`src/rtl/phase_sequencer_pkg.sv`:
```
// Shared types and constants for the phase sequencer.
package phase_sequencer_pkg;

  typedef enum logic {
    IDLE = 1'b0,
    RUN  = 1'b1
  } state_t;

  localparam int STRIKE_CNT_W = 8;

endpackage

```
`src/rtl/phase_sequencer_if.sv`:
```
// Control and status bundle between a sequencer host and the phase sequencer.
import phase_sequencer_pkg::*;

interface phase_sequencer_if #(
  parameter int NUM_PHASES = 4,
  parameter int DWELL_W    = 4,
  parameter int HEIGHT_W   = 5
);
  localparam int PH_W = $clog2(NUM_PHASES);

  logic [HEIGHT_W-1:0]     height;
  logic                    strike;
  logic                    hold;
  logic                    mode;
  logic [DWELL_W-1:0]      dwell;
  logic [NUM_PHASES-1:0]   en;
  logic [PH_W-1:0]         phase;
  logic                    busy;
  logic                    pass_done;
  logic [STRIKE_CNT_W-1:0] strike_cnt;

  modport master (
    output height, strike, hold, mode, dwell,
    input  en, phase, busy, pass_done, strike_cnt
  );

  modport slave (
    input  height, strike, hold, mode, dwell,
    output en, phase, busy, pass_done, strike_cnt
  );
endinterface

```
`src/rtl/phase_sequencer_dwell_counter.sv`:
```
// Per-phase dwell down-counter: loads on phase entry, decrements while
// enabled, and flags terminal count at zero.
module phase_dwell_counter #(
  parameter int W = 4
) (
  input  logic         clk,
  input  logic         rst,
  input  logic         load,
  input  logic         dec,
  input  logic [W-1:0] load_val,
  output logic [W-1:0] cnt,
  output logic         zero
);

  // Load has priority over decrement; a held counter simply keeps its value.
  always_ff @(posedge clk) begin
    if (rst)
      cnt <= '0;
    else if (load)
      cnt <= load_val;
    else if (dec && (cnt != '0))
      cnt <= cnt - 1'b1;
  end

  assign zero = (cnt == '0);

endmodule

```
`src/rtl/phase_sequencer.sv`:
```
// One-hot phase sequencer with per-phase dwell, hold, single/continuous
// pass modes and a saturating abort (strike) counter.
//
//   state | meaning
//   IDLE  | phase 0 parked, waiting for a nonzero height to arm
//   RUN   | stepping through phases, each lasting dwell+1 unheld cycles
import phase_sequencer_pkg::*;

module phase_sequencer #(
  parameter int NUM_PHASES = 4,
  parameter int DWELL_W    = 4,
  parameter int HEIGHT_W   = 5
) (
  input logic              clk,
  input logic              rst,
  phase_sequencer_if.slave bus
);
  localparam int PH_W = $clog2(NUM_PHASES);
  localparam logic [STRIKE_CNT_W-1:0] STRIKE_MAX = {STRIKE_CNT_W{1'b1}};
  localparam logic [PH_W-1:0]         LAST_PH    = PH_W'(NUM_PHASES - 1);

  state_t                  state;
  logic [PH_W-1:0]         phase_q;
  logic                    pass_done_q;
  logic [STRIKE_CNT_W-1:0] strike_cnt_q;

  logic               arm;
  logic               run_go;
  logic               cnt_load;
  logic               cnt_dec;
  logic               cnt_zero;
  logic [DWELL_W-1:0] cnt;

  // Counter control: load on arming or on a phase advance, else count down
  // whenever RUN is neither aborted nor held.
  always_comb begin
    arm      = (state == IDLE) && !bus.strike && (bus.height != '0);
    run_go   = (state == RUN) && !bus.strike && !bus.hold;
    cnt_load = arm || (run_go && cnt_zero);
    cnt_dec  = run_go && !cnt_zero;
  end

  phase_dwell_counter #(.W(DWELL_W)) u_dwell (
    .clk      (clk),
    .rst      (rst),
    .load     (cnt_load),
    .dec      (cnt_dec),
    .load_val (bus.dwell),
    .cnt      (cnt),
    .zero     (cnt_zero)
  );

  // Sequencer FSM: strike beats hold beats advance; mode only matters at wrap.
  always_ff @(posedge clk) begin
    if (rst) begin
      state        <= IDLE;
      phase_q      <= '0;
      pass_done_q  <= 1'b0;
      strike_cnt_q <= '0;
    end else begin
      pass_done_q <= 1'b0;
      if (bus.strike) begin
        if (strike_cnt_q != STRIKE_MAX)
          strike_cnt_q <= strike_cnt_q + 1'b1;
        state   <= IDLE;
        phase_q <= '0;
      end else begin
        case (state)
          IDLE: begin
            if (bus.height != '0)
              state <= RUN;
          end
          RUN: begin
            if (!bus.hold && cnt_zero) begin
              if (phase_q == LAST_PH) begin
                phase_q     <= '0;
                pass_done_q <= 1'b1;
                if (bus.mode)
                  state <= IDLE;
              end else begin
                phase_q <= phase_q + 1'b1;
              end
            end
          end
          default: state <= IDLE;
        endcase
      end
    end
  end

  assign bus.en         = NUM_PHASES'(1) << phase_q;
  assign bus.phase      = phase_q;
  assign bus.busy       = (state == RUN);
  assign bus.pass_done  = pass_done_q;
  assign bus.strike_cnt = strike_cnt_q;

endmodule

```
`src/flat_wrapper.sv`:
```
// flat-port wrapper written by rule: the top's interface ports become plain ports
module phase_sequencer_flat 
#(
  parameter int NUM_PHASES = 4,
  parameter int DWELL_W    = 4,
  parameter int HEIGHT_W   = 5
)
  (clk, rst, bus_height, bus_strike, bus_hold, bus_mode, bus_dwell, bus_en, bus_phase, bus_busy, bus_pass_done, bus_strike_cnt);
  phase_sequencer_if #(.NUM_PHASES(NUM_PHASES), .DWELL_W(DWELL_W), .HEIGHT_W(HEIGHT_W)) bus_i ();
  input logic clk;
  input logic rst;
  input wire logic [$bits(bus_i.height)-1:0] bus_height;
  input wire logic [$bits(bus_i.strike)-1:0] bus_strike;
  input wire logic [$bits(bus_i.hold)-1:0] bus_hold;
  input wire logic [$bits(bus_i.mode)-1:0] bus_mode;
  input wire logic [$bits(bus_i.dwell)-1:0] bus_dwell;
  output wire logic [$bits(bus_i.en)-1:0] bus_en;
  output wire logic [$bits(bus_i.phase)-1:0] bus_phase;
  output wire logic [$bits(bus_i.busy)-1:0] bus_busy;
  output wire logic [$bits(bus_i.pass_done)-1:0] bus_pass_done;
  output wire logic [$bits(bus_i.strike_cnt)-1:0] bus_strike_cnt;
  assign bus_i.height = bus_height;
  assign bus_i.strike = bus_strike;
  assign bus_i.hold = bus_hold;
  assign bus_i.mode = bus_mode;
  assign bus_i.dwell = bus_dwell;
  assign bus_en = bus_i.en;
  assign bus_phase = bus_i.phase;
  assign bus_busy = bus_i.busy;
  assign bus_pass_done = bus_i.pass_done;
  assign bus_strike_cnt = bus_i.strike_cnt;
  phase_sequencer #(.NUM_PHASES(NUM_PHASES), .DWELL_W(DWELL_W), .HEIGHT_W(HEIGHT_W)) u_core (.clk(clk), .rst(rst), .bus(bus_i));
endmodule
```
`config.mk`:
```
export PLATFORM = ihp-sg13g2
export DESIGN_NAME = phase_sequencer_flat
export DESIGN_NICKNAME = d
export VERILOG_FILES = /design/src/rtl/phase_sequencer_pkg.sv /design/src/rtl/phase_sequencer_if.sv /design/src/rtl/phase_sequencer_dwell_counter.sv /design/src/rtl/phase_sequencer.sv /design/src/flat_wrapper.sv
export SDC_FILE = /design/constraint.sdc
export NUM_CORES = 1
export LEC_CHECK = 0
export ABC_AREA = 1
export BUFFER_PORTS_ARGS = -buffer_cell sg13g2_buf_2
export CAP_MARGIN = 30
export CORE_MARGIN = 20
export CORE_UTILIZATION = 33
export CTS_BUF_LIST = sg13g2_buf_4
export DETAILED_ROUTE_END_ITERATION = 7
export GPL_TIMING_DRIVEN = 1
export PLACE_DENSITY = 0.6
export SETUP_SLACK_MARGIN = 0.02
export SLEW_MARGIN = 20
export SYNTH_ARGS = -nofsm -noshare
export SYNTH_HDL_FRONTEND = slang
export SYNTH_SLANG_ARGS = --single-unit
```
`constraint.sdc`:
```
create_clock -name clk -period 1 [get_ports clk]
set_input_delay 0.1 -clock clk [delete_from_list [all_inputs] [get_ports clk]]
set_output_delay 0.1 -clock clk [all_outputs]
set_load 0.01 [all_outputs]
```
`ihp-sg13g2_excerpts/config.mk`:
```
# From ihp-sg13g2/config.mk (excerpt)
# A value set with ?= is a default, which the design's own settings replace.
export DONT_USE_CELLS += \
sg13g2_lgcp_1 \
sg13g2_sighold \
sg13g2_slgcp_1 \
sg13g2_dfrbp_2
export CORE_MARGIN ?= 17.5
export PLACE_DENSITY ?= 0.65
export MIN_ROUTING_LAYER    ?= Metal2
export MAX_ROUTING_LAYER    ?= Metal5
```
`ihp-sg13g2_excerpts/tech.lef`:
```
# From ihp-sg13g2/lef/sg13g2_tech.lef (excerpt)
LAYER Metal2
  TYPE ROUTING ;
  DIRECTION VERTICAL ;
  PITCH 0.48 ;
  WIDTH 0.20 ;
END Metal2
LAYER Metal3
  TYPE ROUTING ;
  DIRECTION HORIZONTAL ;
  PITCH 0.42 ;
  WIDTH 0.20 ;
END Metal3
LAYER Metal4
  TYPE ROUTING ;
  DIRECTION VERTICAL ;
  PITCH 0.48 ;
  WIDTH 0.20 ;
END Metal4
LAYER Metal5
  TYPE ROUTING ;
  DIRECTION HORIZONTAL ;
  PITCH 0.42 ;
  WIDTH 0.20 ;
END Metal5
# From ihp-sg13g2/lef/sg13g2_stdcell.lef (excerpt)
SITE CoreSite
  CLASS CORE ;
  SIZE 0.48 BY 3.78 ;
END CoreSite
```
`ihp-sg13g2_excerpts/setRC.tcl`:
```
# From ihp-sg13g2/setRC.tcl (excerpt)
# Resistance in kohm and capacitance in pF, per um of wire. Final timing uses extracted values instead.
set_layer_rc -layer Metal2 -resistance 2.53519E-03 -capacitance 1.69121E-04
set_layer_rc -layer Metal3 -resistance 1.54329E-03 -capacitance 1.82832E-04
set_layer_rc -layer Metal4 -resistance 6.31424E-04 -capacitance 1.66454E-04
set_layer_rc -layer Metal5 -resistance 6.84051E-04 -capacitance 8.57431E-05
set_wire_rc -signal -resistance 2.07259E-03 -capacitance 1.73072E-04
set_wire_rc -clock -resistance 2.48603E-03 -capacitance 1.44812E-04
```
`ihp-sg13g2_excerpts/cells.lib`:
```
/* Parts of the Liberty data used for synthesis and timing (excerpt, values as in the source).
   Cells: for some kinds of gate, the type with the most instances after synthesis (run 1). Some
   cells of the worst setup path after synthesis (run 1) are included. Some of that path's arcs have
   their delay table, in full. Further tables are examples, with their first few index points only.
   Everything else is left out. */
/* ihp-sg13g2/lib/sg13g2_stdcell_typ_1p20V_25C.lib */
library (sg13g2_stdcell_typ_1p20V_25C) {
  delay_model : table_lookup;
  capacitive_load_unit (1,pf);
  leakage_power_unit : "1pW";
  time_unit : "1ns";
  voltage_unit : "1V";
  nom_temperature : 25;
  nom_voltage : 1.2;
  operating_conditions (sg13g2_stdcell_typ_1p20V_25C) {
    process : 1;
    temperature : 25;
    voltage : 1.2;
  }
  lu_table_template (TIMING_DELAY_7x7ds1) {
    variable_1 : input_net_transition;
    variable_2 : total_output_net_capacitance;
  }
  power_lut_template (passive_POWER_7x1ds1) {
    variable_1 : input_transition_time;
  }
  cell (sg13g2_dfrbpq_1) {
    area : 48.9888;
    cell_leakage_power : 510.516;
    pin (Q) {
      direction : "output";
      function : "IQ";
      timing () {
        related_pin : "CLK";
        timing_sense : non_unate;
        timing_type : rising_edge;
        cell_rise (TIMING_DELAY_7x7ds1) {
          index_1 ("0.0186, 0.0966, 0.174, 0.3294, 0.6408, 1.263, 2.5074");
          index_2 ("0.001, 0.0234, 0.039, 0.0648, 0.108, 0.18, 0.3");
          values ( \
            "0.156312, 0.221556, 0.264872, 0.336742, 0.456284, 0.655461, 0.98727", \
            "0.193883, 0.259702, 0.303134, 0.374646, 0.494267, 0.693571, 1.02603", \
            "0.219552, 0.28525, 0.328671, 0.400172, 0.519756, 0.718981, 1.05283", \
            "0.258003, 0.323679, 0.367198, 0.438686, 0.558207, 0.75734, 1.0894", \
            "0.313349, 0.378983, 0.422406, 0.494019, 0.613563, 0.812697, 1.14462", \
            "0.389671, 0.455303, 0.498808, 0.570266, 0.689911, 0.889149, 1.22102", \
            "0.492522, 0.55849, 0.601935, 0.673454, 0.793027, 0.992345, 1.32417" \
          );
        }
      }
    }
    pin (CLK) {
      direction : "input";
      capacitance : 0.00276968;
      internal_power () {
        rise_power (passive_POWER_7x1ds1) {
          index_1 ("0.0186, 0.0966, 0.174");
          values ( \
            "0.0110468, 0.0106605, 0.0106869" \
          );
        }
      }
    }
    pin (D) {
      direction : "input";
      capacitance : 0.00141962;
    }
    pin (RESET_B) {
      direction : "input";
      capacitance : 0.00508666;
    }
    ff (IQ,IQN) {
      clear : "RESET_B'";
      clocked_on : "CLK";
      next_state : "D";
    }
  }
  cell (sg13g2_inv_1) {
    area : 5.4432;
    cell_leakage_power : 63.0032;
    pin (Y) {
      direction : "output";
      function : "!(A)";
    }
    pin (A) {
      direction : "input";
      capacitance : 0.00286745;
    }
  }
  cell (sg13g2_nand2_2) {
    area : 10.8864;
    pin (Y) {
      direction : "output";
      function : "!(A*B)";
      timing () {
        related_pin : "A";
        timing_sense : negative_unate;
        timing_type : combinational;
        cell_fall (TIMING_DELAY_7x7ds1) {
          index_1 ("0.0186, 0.0966, 0.174, 0.3294, 0.6408, 1.263, 2.5074");
          index_2 ("0.001, 0.0468, 0.078, 0.1296, 0.216, 0.36, 0.6");
          values ( \
            "0.027759, 0.128487, 0.194985, 0.3049, 0.488909, 0.795165, 1.30555", \
            "0.0486642, 0.169885, 0.237191, 0.347275, 0.531201, 0.837848, 1.34838", \
            "0.0604594, 0.205843, 0.277278, 0.388975, 0.572965, 0.879277, 1.39052", \
            "0.0763355, 0.262417, 0.345925, 0.467489, 0.655471, 0.962134, 1.4726", \
            "0.099341, 0.346731, 0.452737, 0.598365, 0.809961, 1.12933, 1.64114", \
            "0.131764, 0.467953, 0.607116, 0.796369, 1.05556, 1.42464, 1.97195", \
            "0.178595, 0.631576, 0.82412, 1.07624, 1.41814, 1.88283, 2.53313" \
          );
        }
      }
    }
    pin (A) {
      direction : "input";
      capacitance : 0.00559162;
    }
    pin (B) {
      direction : "input";
      capacitance : 0.00571313;
    }
  }
  cell (sg13g2_nand3_1) {
    area : 9.072;
    cell_leakage_power : 87.1848;
    pin (Y) {
      direction : "output";
      function : "!(A*B*C)";
    }
    pin (A) {
      direction : "input";
      capacitance : 0.00287977;
    }
    pin (B) {
      direction : "input";
      capacitance : 0.00300949;
    }
    pin (C) {
      direction : "input";
      capacitance : 0.00297917;
    }
  }
  cell (sg13g2_nor2_1) {
    area : 7.2576;
    cell_leakage_power : 82.9235;
    pin (Y) {
      direction : "output";
      function : "!(A+B)";
      timing () {
        related_pin : "B";
        timing_sense : negative_unate;
        timing_type : combinational;
        cell_rise (TIMING_DELAY_7x7ds1) {
          index_1 ("0.0186, 0.0966, 0.174, 0.3294, 0.6408, 1.263, 2.5074");
          index_2 ("0.001, 0.0234, 0.039, 0.0648, 0.108, 0.18, 0.3");
          values ( \
            "0.0354437, 0.167884, 0.257977, 0.406183, 0.654438, 1.06774, 1.75696", \
            "0.0583183, 0.203188, 0.293381, 0.442158, 0.690831, 1.10461, 1.79402", \
            "0.0706742, 0.236449, 0.327929, 0.476635, 0.725244, 1.14, 1.82824", \
            "0.0875366, 0.294866, 0.395804, 0.54924, 0.798443, 1.21217, 1.90141", \
            "0.110238, 0.382659, 0.507416, 0.682432, 0.944948, 1.36212, 2.05097", \
            "0.139966, 0.503209, 0.664244, 0.885028, 1.19355, 1.64636, 2.34522", \
            "0.178398, 0.659607, 0.878351, 1.16965, 1.5666, 2.11326, 2.89652" \
          );
        }
      }
    }
    pin (A) {
      direction : "input";
      capacitance : 0.00304068;
    }
    pin (B) {
      direction : "input";
      capacitance : 0.00291906;
    }
  }
}
```
# ---- Cells and area after synthesis (run 1), for the excerpt's cell types
# cell n area_um2
set synth_cells_by_type {}
lappend synth_cells_by_type {dfrbpq_1 16 783.8}
lappend synth_cells_by_type {nand3_1 16 145.2}
lappend synth_cells_by_type {nor2_1 16 116.1}
lappend synth_cells_by_type {inv_1 15 81.6}
lappend synth_cells_by_type {nand2_2 7 76.2}
lappend synth_cells_by_type {{other types (15)} 53 528.0}
lappend synth_cells_by_type {total 123 1730.9}

# ---- Worst setup path after synthesis (run 1), arc by arc
# No wires, ideal clock.
dict set report synth_launch {
  path_kind {reg2reg}
  launch_clock_arrival_ns 0.0000
}
# cell pins edge_in_out input_transition_ns fanout load_pF arc_delay_ns t_out_ns
set synth_arcs {}
lappend synth_arcs {dfrbpq_1 {CLK to Q} {rise to rise} 0.0000 5 0.0274 0.2237 0.2237}
lappend synth_arcs {nand2_2 {A to Y} {rise to fall} 0.1193 3 0.0133 0.0866 0.3103}
lappend synth_arcs {nor3_2 {C to Y} {fall to rise} 0.0674 2 0.0109 0.1064 0.4168}
lappend synth_arcs {nand2_2 {A to Y} {rise to fall} 0.1100 2 0.0106 0.0769 0.4937}
lappend synth_arcs {nor2b_2 {A to Y} {fall to rise} 0.0586 4 0.0145 0.0836 0.5773}
lappend synth_arcs {nand2_2 {A to Y} {rise to fall} 0.0828 1 0.0055 0.0565 0.6339}
lappend synth_arcs {nand2_2 {A to Y} {fall to rise} 0.0407 5 0.0174 0.0518 0.6856}
lappend synth_arcs {nand2_2 {A to Y} {rise to fall} 0.0495 4 0.0114 0.0607 0.7464}
lappend synth_arcs {nand2_1 {A to Y} {fall to rise} 0.0522 1 0.0029 0.0381 0.7844}
lappend synth_arcs {nand2_1 {A to Y} {rise to fall} 0.0398 1 0.0028 0.0445 0.8289}
lappend synth_arcs {nor2_1 {B to Y} {fall to rise} 0.0347 1 0.0014 0.0426 0.8716}
dict set report synth_capture {
  t_arrival_ns 0.8716
  t_required_ns 0.8798
  slack_ns 0.0082
}

==> qor.yml, run 1 <==
intPower_w: 0.001169
maxSlewHeadroom: 0.9375
initial_core_util: 0.3533
synth_cells: 123
std_cell_rows: 18
clk_latency_ps: 190
cts_hold_buf: 0
critical_path_class: "reg -> reg"
p_per_area_nw_per_um2: 611.9
r2r_cells: 10
synth_top_cell_area_share: 0.4528
grt_max_degree: 9
pwr-share-comb: 0.113
pre_cts_slack_ps: -12.91
switching_power_w: 0.0002601
tightestPinTransition_ps: 156.6
final_design_area_no_fill_sq_um: 2335
cp_max_fo: 5
outcome: "finished clean"
io_pins: 30
first_global_vias: 897
irDropWorstVdd_v: 0.004751
timing.rr.start: "u_core.bus.strike_cnt[0]"
finalSetupViolations: 0
drv_slew: 0
clock_path_buffers: 2
drt_iter0_drc: 32
drt_drc_violations_left: 0
grt_setup_unrepaired: "yes"
postRouteAntennaNets: 0
critPathArrivalTime_ps: 1050
hpwlAfterDp_mm: 2.846
coreArea_sq_um: 4899
syn_to_final_growth_pct: 34.91
min_path_type: "in -> reg"
p_sw_frac: 0.1821
fin_nets: 208
cts_max_level: 2
taps: 0
reg2reg_to: "u_core.bus.strike_cnt[1]"
diodes: 0
cts_sinks: 16
syn_avg_cell_area_sq_um: 14.07
antenna_found_initial: 0
place_congestion: 0.5022
fanout_violations: 0
dr_total_vias: 932
ys_warn_count: 1
fmax_mhz: 1012
overflow: 0
routed_wl_mm: 3.489
port_buffers: 29
cp.required_ps: 1060
leakagePower_nw: 164.8
pwr-share-seq: 0.641
synthTopCellsByArea: "dfrbpq_1, nand3_1, nand2_1, nor2_1, a21oi_1"
grt_pass1_wl_mm: 5.356
yosys.area.top_type: "dfrbpq_1"
worstSetupStartpoint: "u_core.bus.strike_cnt[0]"
drive_gt1_frac: 0.2769
dieArea_sq_um: 12640
finalClockSkew_ps: 5.668
fin_ws_ps: 12.18
first_pass_iters: 4
rrSetupSlack_ps: 10
synth_cell_types: 20
die_w_um: 112.4
crit_path_end: "u_core.bus.strike_cnt[1]"
root_buffer: "buf_4"
hold_violations: 0
finalCriticalPeriod_ps: 987.8
max-cap-violations: 0
die_y_um: 112.4
seq_area_frac_synth: 0.4528
gr-usage-all-layers: 0.03999
ys_seq_elements: 16
startpoint_type: "flop"
final_cell_mix: "buf_2, buf_1, inv_1, nand3_1, tiehi"
wire_per_inst_um: 17.89
cts.clk_slew.worst_paths_ps: 40
mostFrequentLayoutCell: "buf_2"
critPathCaptureType: "flop"
syn-cell-area_sq_um: 1731
power.share.clock: 0.246
cts_tree: "done"
cts_buffers: 5
period_share: 0.9878
routed_via_density: 4.779
dpl_cell_area_sq_um: 2141
how the worst min path moves through the flow:
| stage | start | end | depth (start not counted) |
|---|---|---|---|
| 2_1_floorplan | bus_dwell[0] | u_core.u_dwell.cnt[0] | 2 |
| 3_3_place_gp | u_core.bus.strike_cnt[3] | u_core.bus.strike_cnt[3] | 2 |
| 3_5_place_dp | bus_dwell[0] | u_core.u_dwell.cnt[0] | 3 |
| 4_1_cts | bus_dwell[0] | u_core.u_dwell.cnt[0] | 3 |
| 5_1_grt | bus_mode | u_core.bus.busy | 3 |
| 6_report | bus_dwell[0] | u_core.u_dwell.cnt[0] | 3 |
metal layers:
layer   vias up  wire length [um]  GRT usage
Metal1      533                 -          -
Metal5        -                 0          0
Metal2      387              2061     0.1079
Metal4        0                42          0
Metal3       12              1385    0.05857
repair_timing:
action	in CTS	in global routing
endpoints found under the setup margin	10	14
setup buffers	7	7
gates resized for setup	1	7
pin swaps	5	7
worst max-delay path: stages, from the launching register on:
cell and delay [ps]:
dfrbpq_2 190, nand2_2 60, nor3_2 120, nand2_2 80
nor2b_2 80, nand2_2 60, nand2_2 60, nand2_2 80
nand2_1 50, nand2_1 50, nor2_1 50
state kept, by name, summed over array words and instances (netlist names):
name,flops
u_core.bus.pass_done,1
u_core.bus.phase,2
u_core.bus.busy,1
u_core.u_dwell.cnt,4
u_core.bus.strike_cnt,8
cells in the mapped netlist, drive strengths merged:
| cell type | count |
|---|---|
| a21oi | 11 |
| and2 | 1 |
| buf | 2 |
| dfrbpq | 16 |
| inv | 15 |
| nand2 | 23 |
| nand2b | 2 |
| nand3 | 16 |
| nand4 | 1 |
| nor2 | 16 |
| nor2b | 4 |
| nor3 | 6 |
| o21ai | 2 |
| tiehi | 1 |
| xnor2 | 5 |
| xor2 | 2 |
stage by stage:
step / hold slack, ps / std cells / total power, W / TNS (ps) / utilization
final: 114.2 / 195 / 0.001429 / 0 / 0.4767
after global routing: 109.2 / 195 / 0.001495 / -364.2 / 0.4767
after CTS: 108.6 / 190 / 0.001434 / 0 / 0.4659
after detailed placement: 312.3 / 175 / 0.001072 / -22.55 / 0.4370
after global placement: 313.6 / 175 / 0.001066 / 0 / 0.4370
after floorplan: 239.7 / 138 / 0.001018 / 0 / -
power by group through the flow:
stage	Sequential (W)	Combinational, W	Clock [W]
after floorplan	0.000927	0.0000915	0
after global placement	0.000921	0.000145	0
after detailed placement	0.000921	0.000150	0
after CTS	0.000911	0.000156	0.000367
after global routing	0.000917	0.000180	0.000398
final	0.000916	0.000162	0.000351
cell type report:
class                      instances  area, sq um
clock inverter                     3        16.33
clock buffer                       5        72.58
tie                               16        116.1
timing repair buffer              51        422.8
fill                             316         2564
inverter                          15        83.46
sequential                        16        796.5
multi-input combinational         89        827.4
cells by family (layout without fill, tap and decap cells):
group,count (synthesis),after routing,synth area share
xor+xnor,7,7,0.05870
other cells,1,16,0.004193
buf+inv,17,74,0.06918
compound gates,13,13,0.06813
simple gates,69,69,0.3470
flops,16,16,0.4528
Power figures use the tool's default switching activity.
==> run 2: changes to the inputs <==
--- a/config.mk
+++ b/config.mk
@@ -14,3 +14,2 @@
 export DETAILED_ROUTE_END_ITERATION = 7
-export GPL_TIMING_DRIVEN = 1
 export PLACE_DENSITY = 0.6
--- a/constraint.sdc
+++ b/constraint.sdc
@@ -3,2 +3,2 @@
 set_output_delay 0.1 -clock clk [all_outputs]
-set_load 0.01 [all_outputs]
+set_load 0.005 [all_outputs]
==> run 2 against run 1 <==
  * The flow now finishes with violations (setup timing)
  * Cell count down 2.1%
  * Combinational power up 5%
  * Clock skew down 4.1 ps
  * Hold slack better by 10 ps
  * Design area down 0.16%
  * Largest cell class unchanged
  * Setup slack worse by 17 ps
  * Clock-buffer cell count unchanged
  * Sequential power about the same
  * Core utilization down 0.074 points
  * Fmax down 1.7%
  * Register-to-register slack worse by 20 ps
==> qor.yml, run 2 (synthesis results as in run 1) <==
diodes: 0
drv_slew: 0
failed_checks: "setup timing"
die_w_um: 112.4
cts_tree: "done"
num-fill-cells: 325
overflow: 0
crit_family: "simple AND/OR/NAND/NOR gates"
hpwlAfterDp_mm: 2.878
cp.required_ps: 1050
irDropWorstVdd_v: 0.006667
first_pass_iters: 4
period_share: 1.005
critical_path_class: "reg -> reg"
fanout_violations: 0
cts.clk_slew.worst_paths_ps: 40
cp_slowest_cell: "dfrbpq_2"
leakagePower_nw: 165.4
maxSlewHeadroom: 0.9379
dieArea_sq_um: 12640
routed_wl_mm: 3.621
cts_max_level: 2
slowest_delay_ps: 190
io_pins: 30
drive_gt1_frac: 0.3141
startpoint_type: "flop"
gr-usage-all-layers: 0.03966
initial_core_util: 0.3533
root_buffer: "buf_4"
timing.rr.start: "u_core.bus.strike_cnt[0]"
dr_total_vias: 943
critPathCaptureType: "flop"
coreArea_sq_um: 4899
dpl_cell_area_sq_um: 2145
grt_pass1_wl_mm: 5.421
finalClockSkew_ps: 1.603
grt_max_degree: 9
pre_cts_slack_ps: -22.91
die_y_um: 112.4
holdPathStages: 3
grt_setup_unrepaired: "yes"
clock_path_buffers: 2
rrSetupSlack_ps: -5
crit_buf_inv: 1
std_cell_rows: 18
critPathArrivalTime_ps: 1060
finalSetupViolations: 1
finalCriticalPeriod_ps: 1005
whs_ps: 124.4
cts_buffers: 5
min_path_type: "in -> reg"
fin_ws_ps: -5.200
cp_max_fo: 4
clk_latency_ps: 180
antenna_found_initial: 0
cp_common_cell: "nand2_2"
outcome: "finished with violations"
worstHoldStart: "bus_mode"
fmax_mhz: 994.8
tightestPinTransition_ps: 155.7
crit_chain: "nand2_2 > nor3_2 > nand2_2 > nor2b_2 > nand2_2 > nand2_2 > buf_1 > nand3_1 > a21oi_1"
r2r_cells: 9
routed_via_density: 4.937
reg2reg_to: "u_core.bus.strike_cnt[5]"
port_buffers: 29
final_design_area_no_fill_sq_um: 2332
final_cell_mix: "buf_2, buf_1, nand3_1, tiehi"
taps: 0
syn_to_final_growth_pct: 34.70
drt_iter0_drc: 57
cts_sinks: 16
first_global_vias: 902
p_per_area_nw_per_um2: 607.2
hold_violations: 0
place_congestion: 0.4965
fin_nets: 207
power_w: 0.001416
mostFrequentLayoutCell: "buf_2"
largest_reg_flops: 8
postRouteAntennaNets: 0
holdPathEnd: "u_core.bus.busy"
wire_per_inst_um: 18.96
max-cap-violations: 0
drt_drc_violations_left: 0
## run 2: changes by cell type in the layout (fill, tap and decap cells not counted), sizes merged
cell | previous run | this run
buf | 56 | 55
inv | 18 | 15
## run 2: cell type report
| type | instances | area, sq um | area share |
|---|---|---|---|
| clock buffer | 5 | 72.58 | 0.03113 |
| sequential | 16 | 796.5 | 0.3416 |
| tie | 16 | 116.1 | 0.04981 |
| timing repair buffer | 50 | 415.5 | 0.1782 |
| inverter | 15 | 85.28 | 0.03658 |
| multi-input combinational | 89 | 845.5 | 0.3626 |
## run 2: repair_timing
item	4_1_cts	5_1_grt
pin swaps	2	7
hold endpoints to repair	0	0
endpoints found under the setup margin	5	14
hold buffers	0	0
setup buffers	3	7
resized for setup	2	14
## run 2: how the worst max path moves through the flow
stage | endpoint | from | slack [ps] | cells after the start
after global placement | u_core.bus.strike_cnt[0] | u_core.bus.strike_cnt[2] | 40 | 10
final | u_core.bus.strike_cnt[5] | u_core.bus.strike_cnt[0] | -5 | 9
after CTS | u_core.bus.strike_cnt[0] | u_core.bus.strike_cnt[0] | -6 | 10
after global routing | u_core.bus.strike_cnt[5] | u_core.bus.strike_cnt[3] | -100 | 9
after detailed placement | u_core.bus.strike_cnt[1] | u_core.bus.strike_cnt[2] | -20 | 10
after floorplan | u_core.bus.strike_cnt[0] | u_core.bus.strike_cnt[0] | 30 | 10
## run 2: worst min-delay path: stages
cell	delay, ps
buf_2	50
nor2b_1	90
nor3_1	30
## run 2: routing by layer
metal	up-vias	GRT usage	part of all wire	wire [um]
Metal1	526	-	-	-
Metal4	0	0	0.022	80
Metal3	25	0.05626	0.38	1389
Metal5	-	0	0	0
Metal2	392	0.1095	0.59	2151
## run 2: where the power goes
group	switching (W)	internal, W	total [W]
combinational	0.0000931	0.0000772	0.000170
clock	0.000147	0.000183	0.000330
sequential	0.0000127	0.000903	0.000915
## run 2: through the flow
step / utilization / std cells / TNS, ps
4_1_cts: 0.4585 / 184 / -8.092
6_report: 0.4759 / 191 / -5.200
5_1_grt: 0.4759 / 191 / -471.5
3_5_place_dp: 0.4378 / 176 / -28.18
2_1_floorplan: - / 138 / 0
3_3_place_gp: 0.4378 / 176 / 0
==> run 3: changes to the inputs <==
- ABC_AREA: 1 -> unset
==> run 3 against run 2 <==
  * The run now ends clean
  * Design area decreased by 4.7%
  * Critical endpoint is now u_core.u_dwell.cnt[2]
  * Core utilization increased by 2.1 points
  * First-iteration DRC count up 28%
==> qor.yml, run 3 <==
port_buffers: 29
synthTopCellsByArea: "dfrbpq_1, a21oi_1, nor2_1, nor3_1, o21ai_1"
drt_iter0_drc: 73
finalCriticalPeriod_ps: 972.7
ys_warn_count: 1
fin_util: 0.4970
drv_slew: 0
yosys.area.top_type: "dfrbpq_1"
dr_wl_metal4_um: 26
syn-cell-area_sq_um: 1608
antenna_found_initial: 0
cp_slowest_cell: "dfrbpq_2"
taps: 0
cts_max_level: 2
outcome: "finished clean"
place_congestion: 0.4847
final_cells: 171
crit_family: "simple AND/OR/NAND/NOR gates"
die_w_um: 109.8
syn_to_final_growth_pct: 38.26
io_pins: 30
critical_path_class: "reg -> reg"
cts_hold_buf: 0
coreArea_sq_um: 4473
fmax_mhz: 1028
overflow: 0
grt_setup_unrepaired: "yes"
setup_tns_ps: 0
synthTopCellsByCount: "dfrbpq_1, nor2_1, a21oi_1, nor3_1, o21ai_1"
wire_per_inst_um: 20.12
synth_cells: 103
syn_avg_cell_area_sq_um: 15.61
ys_seq_elements: 16
leakagePower_nw: 146.3
ys.flop_type: "dfrbpq_1"
highest_layer: "Metal4"
metal2_length_mm: 2.120
hpwlAfterDp_mm: 2.874
num-fill-cells: 285
tightestPinTransition_ps: 246.4
dieArea_sq_um: 12050
clock_path_buffers: 2
cp_common_cell: "or2_1"
grt_pass1_wl_mm: 5.493
crit_chain: "or2_1 > buf_2 > or2_1 > or2_1 > a221oi_1 > nor3_1"
period_share: 0.9727
first_pass_iters: 4
routed_via_density: 5.070
cp.required_ps: 1070
drt_drc_violations_left: 0
drive_gt1_frac: 0.2690
first_global_vias: 891
grt_max_degree: 8
p_per_area_nw_per_um2: 619.7
cp_max_fo: 3
die_y_um: 109.8
clk_latency_ps: 180
dpl_cell_area_sq_um: 2081
critPathCaptureType: "flop"
startpoint_type: "flop"
synth_most_common_cell: "dfrbpq_1"
gr-usage-all-layers: 0.04225
std_cell_rows: 17
finalClockSkew_ps: 7.542
final_cell_mix: "buf_2, buf_1, tiehi, nor2_1, dfrbpq_1"
dp_cells: 161
fin_nets: 187
diodes: 0
seqCellArea_sq_um: 791.1
crit_buf_inv: 1
dr_total_vias: 867
synth_top_cell_area_share: 0.4876
maxSlewHeadroom: 0.9017
routed_wl_mm: 3.440
cts.clk_slew.worst_paths_ps: 40
synth_cell_types: 28
cts_tree: "done"
final_design_area_no_fill_sq_um: 2223
root_buffer: "buf_4"
largest_reg_flops: 8
cts_buffers: 5
slowest_delay_ps: 190
max-cap-violations: 0
fanout_violations: 0
postRouteAntennaNets: 0
hold_violations: 0
multi_input_area_sq_um: 792.9
irDropWorstVdd_v: 0.007221
cts_sinks: 16
initial_core_util: 0.3594
mostFrequentLayoutCell: "buf_2"
critPathArrivalTime_ps: 1040
min_path_type: "in -> reg"
finalSetupViolations: 0
metal3_length_mm: 1.293
seq_area_frac_synth: 0.4876
-- run 3: worst paths after layout --
check                                             end  depth (start not counted)                   from  slack [ps]
worst max-delay path            u_core.u_dwell.cnt[2]                          6  u_core.u_dwell.cnt[1]          30
worst min-delay path            u_core.u_dwell.cnt[0]                          2                    rst          50
worst max register to register  u_core.u_dwell.cnt[2]                          6  u_core.u_dwell.cnt[1]          30
worst min register to register  u_core.u_dwell.cnt[1]                          2  u_core.u_dwell.cnt[1]         310
-- run 3: report_power, final --
part	internal [W]	switching, W
clock	0.000183	0.000147
sequential	0.000895	0.0000138
combinational	0.0000676	0.0000712
total	0.00115	0.000232
-- run 3: kinds of logic (layout without fill, tap and decap cells) --
logic type | Yosys count | in the layout | synth area share
AO/OA/AOI/OAI | 23 | 23 | 0.1411
XOR/XNOR | 4 | 4 | 0.03612
buffers and inverters | 5 | 58 | 0.01806
flip-flops | 16 | 16 | 0.4876
multiplexers | 1 | 1 | 0.01129
other | 1 | 16 | 0.004515
AND/OR/NAND/NOR | 53 | 53 | 0.3014
-- run 3: timing repair --
item | 4_1_cts | 5_1_grt
pin swaps | 1 | 10
setup endpoints to repair | 2 | 6
setup buffers | 1 | 4
resized for setup | 0 | 9
-- run 3: routing by layer --
layer   GRT usage  vias up
Metal5          0        -
Metal4          0        0
Metal3    0.06056       13
Metal2     0.1157      358
Metal1          -      496
-- run 3: cell type report --
class | count | share of cell area
clock buffers | 5 | 0.03265
inverters | 4 | 0.009796
multi-input cells | 81 | 0.3567
flip-flops and latches | 16 | 0.3559
tie cells | 16 | 0.05224
repair buffers | 49 | 0.1927
-- run 3: stage by stage --
stage | total power, W | setup slack (ps) | hold slack [ps]
after floorplan | 0.0009830 | 53.98 | 227.6
after global placement | 0.001037 | 27.67 | 247.1
after detailed placement | 0.001041 | -62.29 | 252.5
after CTS | 0.001375 | 22.98 | 53.25
after global routing | 0.001431 | -8.850 | 48.41
final | 0.001377 | 27.30 | 53.27
